### config.mk
export PLATFORM = asap7
export DESIGN_NAME = fixed_to_fir_pipe
export DESIGN_NICKNAME = d
export VERILOG_FILES = /design/src/rtl/fixed_to_fir_pipe.sv
export SDC_FILE = /design/constraint.sdc
export NUM_CORES = 1
export LEC_CHECK = 0
export ABC_CLOCK_PERIOD_IN_PS = 260
export BUFFER_PORTS_ARGS = -buffer_cell BUFx3_ASAP7_75t_R
export CORE_UTILIZATION = 35
export CORNER = BC
export DETAILED_ROUTE_END_ITERATION = 12
export HOLD_SLACK_MARGIN = 2.0
export PLACE_DENSITY = 0.57
export SYNTH_ARGS = -nofsm -noshare
export SYNTH_HDL_FRONTEND = slang
export SYNTH_SLANG_ARGS = --single-unit
### constraint.sdc
# times in ps, capacitances in fF
create_clock -name clk_i -period 260 [get_ports clk_i]
set_clock_uncertainty 5 [all_clocks]
set_input_delay 26 -clock clk_i [delete_from_list [all_inputs] [get_ports clk_i]]
set_output_delay 26 -clock clk_i [all_outputs]
set_load 0.5 [all_outputs]
### src/rtl/fixed_to_fir_pipe.sv
// fixed_to_fir_pipe: two-stage valid/ready pipeline that converts Fx<FX_M,FX_B> fixed point
// into the FIR triple {sign, te, frac}, plus a zero flag and a sticky bit for later rounding.
module fixed_to_fir_pipe #(
  parameter int FX_B          = 16,
  parameter int FX_M          = 8,
  parameter int FIR_TE_SIZE   = 6,
  parameter int FIR_FRAC_SIZE = 8,
  parameter int SIGNED        = 1
) (
  input  logic                                   clk_i,
  input  logic                                   rst_i,
  input  logic                                   in_valid_i,
  output logic                                   in_ready_o,
  input  logic [FX_B-1:0]                        fixed_i,
  output logic                                   out_valid_o,
  input  logic                                   out_ready_i,
  output logic [FIR_TE_SIZE+FIR_FRAC_SIZE:0]     fir_o,
  output logic                                   zero_o,
  output logic                                   sticky_o
);

  localparam int LZ_W  = $clog2(FX_B + 1);
  localparam int EXT_W = FX_B + FIR_FRAC_SIZE;

  if ((FX_M - 1) > (2 ** (FIR_TE_SIZE - 1) - 1) ||
      (FX_B - FX_M) > (2 ** (FIR_TE_SIZE - 1))) begin : g_teRangeCheck
    $error("fixed_to_fir_pipe: FIR_TE_SIZE cannot hold the exponent range of Fx<FX_M,FX_B>");
  end

  function automatic logic [LZ_W-1:0] countLz(input logic [FX_B-1:0] value);
    logic found;
    countLz = LZ_W'(FX_B);
    found   = 1'b0;
    for (int i = FX_B - 1; i >= 0; i--) begin
      if (!found && value[i]) begin
        countLz = LZ_W'(FX_B - 1 - i);
        found   = 1'b1;
      end
    end
  endfunction

  logic                     w_adv;
  logic                     w_inSign;
  logic [FX_B-1:0]          w_inMag;

  logic                     r_s1Valid;
  logic                     r_s1Sign;
  logic                     r_s1Zero;
  logic [FX_B-1:0]          r_s1Mag;

  logic [LZ_W-1:0]          w_lz;
  logic [FX_B-1:0]          w_norm;
  logic [EXT_W-1:0]         w_ext;
  logic [FIR_FRAC_SIZE-1:0] w_frac;
  logic [FIR_TE_SIZE-1:0]   w_te;
  logic                     w_sticky;

  logic                     r_s2Valid;
  logic                     r_s2Sign;
  logic                     r_s2Zero;
  logic                     r_s2Sticky;
  logic [FIR_TE_SIZE-1:0]   r_s2Te;
  logic [FIR_FRAC_SIZE-1:0] r_s2Frac;

  // Both stages move together; a full output register that is not being taken freezes everything.
  assign w_adv      = !r_s2Valid || out_ready_i;
  assign in_ready_o = w_adv;

  assign w_inSign = (SIGNED != 0) && fixed_i[FX_B-1];
  assign w_inMag  = w_inSign ? (-fixed_i) : fixed_i;

  always_ff @(posedge clk_i or negedge rst_i) begin
    if (!rst_i) begin
      r_s1Valid <= 1'b0;
      r_s1Sign  <= 1'b0;
      r_s1Zero  <= 1'b0;
      r_s1Mag   <= '0;
    end else if (w_adv) begin
      r_s1Valid <= in_valid_i;
      if (in_valid_i) begin
        r_s1Sign <= w_inSign;
        r_s1Zero <= (fixed_i == '0);
        r_s1Mag  <= w_inMag;
      end
    end
  end

  // Padding norm with FIR_FRAC_SIZE zeros covers both FX_B >= and < FIR_FRAC_SIZE in one slice.
  assign w_lz     = countLz(r_s1Mag);
  assign w_norm   = r_s1Mag << w_lz;
  assign w_ext    = {w_norm, {FIR_FRAC_SIZE{1'b0}}};
  assign w_frac   = w_ext[EXT_W-1 -: FIR_FRAC_SIZE];
  assign w_sticky = |w_ext[FX_B-1:0];
  assign w_te     = FIR_TE_SIZE'(FX_M - 1) - FIR_TE_SIZE'(w_lz);

  always_ff @(posedge clk_i or negedge rst_i) begin
    if (!rst_i) begin
      r_s2Valid  <= 1'b0;
      r_s2Sign   <= 1'b0;
      r_s2Zero   <= 1'b0;
      r_s2Sticky <= 1'b0;
      r_s2Te     <= '0;
      r_s2Frac   <= '0;
    end else if (w_adv) begin
      r_s2Valid <= r_s1Valid;
      if (r_s1Valid) begin
        if (r_s1Zero) begin
          r_s2Sign   <= 1'b0;
          r_s2Zero   <= 1'b1;
          r_s2Sticky <= 1'b0;
          r_s2Te     <= '0;
          r_s2Frac   <= '0;
        end else begin
          r_s2Sign   <= r_s1Sign;
          r_s2Zero   <= 1'b0;
          r_s2Sticky <= w_sticky;
          r_s2Te     <= w_te;
          r_s2Frac   <= w_frac;
        end
      end
    end
  end

  assign out_valid_o = r_s2Valid;
  assign fir_o       = {r_s2Sign, r_s2Te, r_s2Frac};
  assign zero_o      = r_s2Zero;
  assign sticky_o    = r_s2Sticky;

  aHiddenBit: assert property (@(posedge clk_i) disable iff (!rst_i)
    (out_valid_o && !zero_o) |-> fir_o[FIR_FRAC_SIZE-1]);

  aStallStable: assert property (@(posedge clk_i) disable iff (!rst_i)
    (out_valid_o && !out_ready_i) |=>
      (out_valid_o && $stable(fir_o) && $stable(zero_o) && $stable(sticky_o)));

endmodule
; ---- Word-level counts from Yosys, hierarchy flattened
; Index checks and enable logic that the tools add are counted.
[word_totals]
word_cells = 86
inputBits = 20
ff_bits = 37
out_inout_bits = 19
[classes]
reduce_logical = 36
muxes = 37
n_addsub = 2
n_shift = 1
[op_table]
columns = operator, n
row1 = two-way mux 5 bit, 16
row2 = two-way mux 1 bit, 18
row3 = zero test 1 bit, 16
row4 = zero test 16 bit, 1
row5 = two-way mux 16 bit, 1
row6 = negation 16 bit, 1
row7 = << shifter 16 x 5 -> 16 bit, 1
row8 = logical AND 1 bit, 15
row9 = two-way mux 8 bit, 1
row10 = OR reduction 8 bit, 1
row11 = two-way mux 6 bit, 1
row12 = subtractor 3 x 5 -> 6 bit (first input constant), 1
row13 = AND reduction 2 bit, 2
row14 = logical OR 1 bit, 1

; ---- Logic depth before layout (Yosys ltp)
[logic_depth]
word_depth = 49
ltp_mapped = 12

; ---- Least setup slack after synthesis
; No wires, ideal clock.
[synth_timing]
kind = register -> register
from = register r_s1Mag[15]
to = register r_s2Frac[6]
stages_incl_launch_ff = 11
setup_ps = 15.4
t_required_ps = 239.6
setup_slack_ps = -23.7
period_less_slack_ps = 283.7
t_arrival_ps = 263.4
n_path_buf = 1
cell_sequence = DFFASRHQNx1 > AND4x1 > BUFx6f > NAND2x2 > OR5x1 > AND2x4 > AO22x2 > OA211x2 > AO21x2 > OA222x2 > OAI22x1
[synth_via]
elab_chain_len = 48
word_cells_on_any_way = 63
[synth_rtl]
columns = element, line
row1 = "start, declared", 49  ; logic [FX_B-1:0] r_s1Mag;
row2 = "start signal, assigned", 83  ; r_s1Mag <= w_inMag;
row3 = two-way mux 1 bit, 35  ; if (!found && value[i]) begin
row4 = zero test 1 bit, 35
row5 = logical AND 1 bit, 35
row6 = two-way mux 1 bit, 35
row7 = zero test 1 bit, 35
row8 = logical AND 1 bit, 35
row9 = two-way mux 1 bit, 35
row10 = zero test 1 bit, 35
row11 = [32 not listed], n/a
row12 = zero test 1 bit, 35
row13 = logical AND 1 bit, 35
row14 = two-way mux 1 bit, 35
row15 = zero test 1 bit, 35
row16 = logical AND 1 bit, 35
row17 = two-way mux 5 bit, 35
row18 = << shifter 16 x 5 -> 16 bit (*), 90  ; assign w_norm = r_s1Mag << w_lz;
row19 = two-way mux 8 bit (*), 107  ; if (r_s1Zero) begin
row20 = "end signal, assigned", 118  ; r_s2Frac <= w_frac;
row21 = "end, declared", 63  ; logic [FIR_FRAC_SIZE-1:0] r_s2Frac;
; Every way passes the cells marked *; elsewhere a longest branch is shown, timed or not.
; A chain may end at the register's enable or synchronous reset.

; ---- Worst setup path in the final report
[layout_timing]
from = register r_s1Mag[12]
to = register r_s2Frac[6]
[layout_via]
elab_chain_len = 40
word_cells_on_any_way = 52
[layout_rtl]
columns = element, line
row1 = logical AND 1 bit, 35
row2 = two-way mux 1 bit, 35
row3 = zero test 1 bit, 35
row4 = logical AND 1 bit, 35
row5 = two-way mux 1 bit, 35
row6 = zero test 1 bit, 35
row7 = logical AND 1 bit, 35
row8 = two-way mux 1 bit, 35
row9 = [24 not listed], n/a
row10 = zero test 1 bit, 35
row11 = logical AND 1 bit, 35
row12 = two-way mux 1 bit, 35
row13 = zero test 1 bit, 35
row14 = logical AND 1 bit, 35
row15 = two-way mux 5 bit, 35
row16 = << shifter 16 x 5 -> 16 bit (*), 90
row17 = two-way mux 8 bit (*), 107
; Marks and branches as above.

==> key figures <==
Outcome
  – Status: complete, but fails checks
  – Failing checks: setup timing

Finish
  – Fin area: 53.61 sq um
  – ANT cells: 0
  – Largest regs: r_s1Mag (16), r_s2Frac (8), r_s2Te (5)
  – Area of the multi-input gates: between 20 and 25 sq um
  – Layout cell share with drive strength beyond 1: 47.25%
  – Filler cell count: 644
  – Final net count: 455
  – Core Util, Final: 45.73%
  – Final std cells w/o fill: 516
  – Most flop-heavy register: r_s1Mag
  – Sequential Area: roughly 14 sq um
  – P&R area growth vs syn: 28.34%
  – Max reg flops: 16

Floorplanning
  – Die Width: between 10 and 15 um
  – Initial Util: between 30 and 40%
  – DIE HEIGHT: 12.92 um
  – Ports: 39
  – Row count: 40
  – Die area: 167.0 sq um
  – Core area: 117.2 sq um

Clock network
  – Clk pin slew, worst setup/hold paths: between 15 and 20 ps
  – CTS tree: built
  – Clock Sinks: 36
  – Bufs on Longest Clock Path: 2
  – Total CTS buffers: 5
  – H-tree depth: 2
  – Root buf cell: BUFx4
  – Later-pin clock latency in the skew report: 41 ps

Placement
  – Port-buffer cells: 38
  – # placed instances: 498
  – Placed cell areas: 51.61 sq um
  – Detail Placement HPWL: 703 um
  – Final Wtd Congestion: 0.5383

Global route
  – GRT Overall Usage: 6.404%
  – GRT overflow: 0
  – First-pass GRT wire length: 1403 um
  – Vias in the first global route: 3079
  – Largest net degree at the start of global routing: 23

Timing
  – # setup viols final: 2
  – Normalized max-slew margin: 64.34%
  – Tightest Pin Transition: ~110 ps
  – PnR worst setup slack: -6.390 ps
  – RSZ-0062 raised after global routing: yes
  – Max Fclk: approximately 3800 MHz
  – Final setup TNS: -11.33 ps
  – Final Critical Period: 266.4 ps
  – Period utilization: 102.5%
  – Final hold violation count: 0
  – Final Max Slew Viols: 0
  – Worst hold slack: 4.702 ps

Detailed routing
  – Residual DRC count: 0
  – DR pass1 iterations: 2
  – Initial drt markers: 68
  – Detail Route Antenna Nets: 0
  – DR WL/cell: 1.645 um
  – Vias: 3211
  – Vias per cell: a little over 6
  – Routed wire length: roughly 850 um

Setup path
  – WP data arrival: 289 ps
  – R2r startpoint: r_s1Mag[12]
  – Type of origin of the critical path: register
  – CP Capture Point: r_s2Frac[6]
  – Critical path class: register to register
  – Setup crit end kind: register
  – RR Endpoint: r_s2Frac[6]
  – FF-to-FF path depth: 9
  – CP Launch Point: r_s1Mag[12]
  – Worst EP required: 283 ps
  – R2r setup slk: -6 ps
  – CP max FO: 6

Synth
  – Post-Synthesis Cells: 310
  – Synth Warn #: 1
  – Top FF cell, synth: DFFASRHQNx1
  – Async set-reset flop share out of synthesis: 100.0%
  – Post-synthesis sequential area ratio: between 30 and 40%
  – Synth Cell Area: 41.77 sq um
  – Avg Cell Area, Syn: between 0.1 and 0.15 sq um
  – Synth Register Bits: 36
  – Unique masters post-synth: 42

Power
  – Leakage power: between 30 and 40 nW
  – Power Density: around 18000 mW/mm^2
  – Peak VDD IR: 0.006874 V

Min path
  – Hold crit path type: input pin to asynchronous set/reset pin

Flow run
  – Max-Cap Viols: 0
[routing by layer]
| layer | up-vias | wire (um) | track usage, % |
|---|---|---|---|
| M7 | - | 0 | 0 |
| M6 | 0 | 0 | 0 |
| M5 | 0 | 12 | 1.193 |
| M4 | 14 | 58 | 2.116 |
| M3 | 106 | 422 | 13.22 |
| M2 | 1774 | 356 | 14.64 |
| M1 | 1317 | - | - |
[placed cells by master, fill, tap and decap left out, drive strengths merged, types with 3 or more instances in the layout]
cell type    n
AOI211       4
NOR2         6
DFFASRHQN   36
INV         27
OAI22        7
OA211        6
AND4         7
OR4          3
OA31         3
AND3        11
BUF        112
OAI21       18
OR2          8
OR3         14
OA21        33
XNOR2        5
NAND2       30
OR5          5
AO22         4
AND2        17
AO221        4
AO21        19
AO32         3
TIEHI       36
AOI21        8
XOR2         4
[final cells by class]
| class | instances | area share (%) |
|---|---|---|
| tie cells | 36 | 2.937 |
| clock buffers | 8 | 1.550 |
| inverters | 27 | 2.230 |
| multi-input cells | 225 | 46.12 |
| well taps | 80 | 4.351 |
| repair buffers | 104 | 17.35 |
| flip-flops and latches | 36 | 25.46 |
[critical path, stage by stage (launching register included)]
cell	delay, ps
DFFASRHQNx1	45
AND4x2	35
NAND2x2	11
OR5x1	38
AND2x4	20
AO22x2	20
OA211x2	25
AO21x2	20
OA222x2	22
OAI22x1	11
[report_power, final]
group	leakage (nW)	switching (W)	internal, W
Clock	0.620	0.0000671	0.0000730
Combinational	25.7	0.000243	0.000293
Sequential	4.22	0.0000345	0.000251
[cell usage after synthesis, types with 4 or more instances]
library cell	count	share of area, %
AOI21x1	8	2.2
BUFx2	8	1.4
BUFx6f	9	3.1
OAI21x1	18	5.0
OR3x1	13	2.7
DFFASRHQNx1	36	33
INVx1	27	2.8
OR2x2	8	1.7
AND2x2	16	3.4
OA211x2	6	1.7
XNOR2x2	5	1.9
NAND2x1	28	5.9
AOI211x1	4	1.7
AND4x2	4	1.1
OA21x2	33	8.1
NOR2x1	6	1.3
OR5x1	5	1.4
XOR2x2	4	1.5
AO21x1	17	3.6
AND3x1	11	2.3
OAI22x1	7	2.4
[metrics by stage]
step	power [W]	setup slack, ps
after global placement	0.0008148	-2.789
after floorplan	0.0006776	-21.68
after CTS	0.0009602	-4.685
after global routing	0.0009998	-11.64
final	0.0009621	-6.390
after detailed placement	0.0008178	-5.548
[how the worst min path moves through the flow]
stage	end	cells after the start	startpoint
floorplan	out_valid_o	0	rst_i
CTS	r_s1Mag[5]	4	fixed_i[5]
global route	r_s1Mag[1]	3	rst_i
global placement	r_s2Te[3]	1	r_s2Te[3]
detailed placement	r_s2Te[3]	1	rst_i
finish	r_s1Mag[1]	3	rst_i
[logic make-up (layout without fill, tap and decap cells)]
logic type | count (synthesis) | count (layout) | synth area share [%]
compound gates | 112 | 112 | 31.76
xor+xnor | 9 | 9 | 3.455
buf+inv | 48 | 139 | 8.482
flops | 36 | 36 | 32.67
other cells | 1 | 36 | 0.1047
simple gates | 104 | 104 | 23.53
[timing repair]
item	CTS	global route
setup buffers	1	1
resized for setup	1	8
hold buffers	7	1
setup endpoints to repair	5	7
pin swaps	3	4
hold endpoints to repair	39	1
Note: power is estimated with default switching activity, not from simulation.
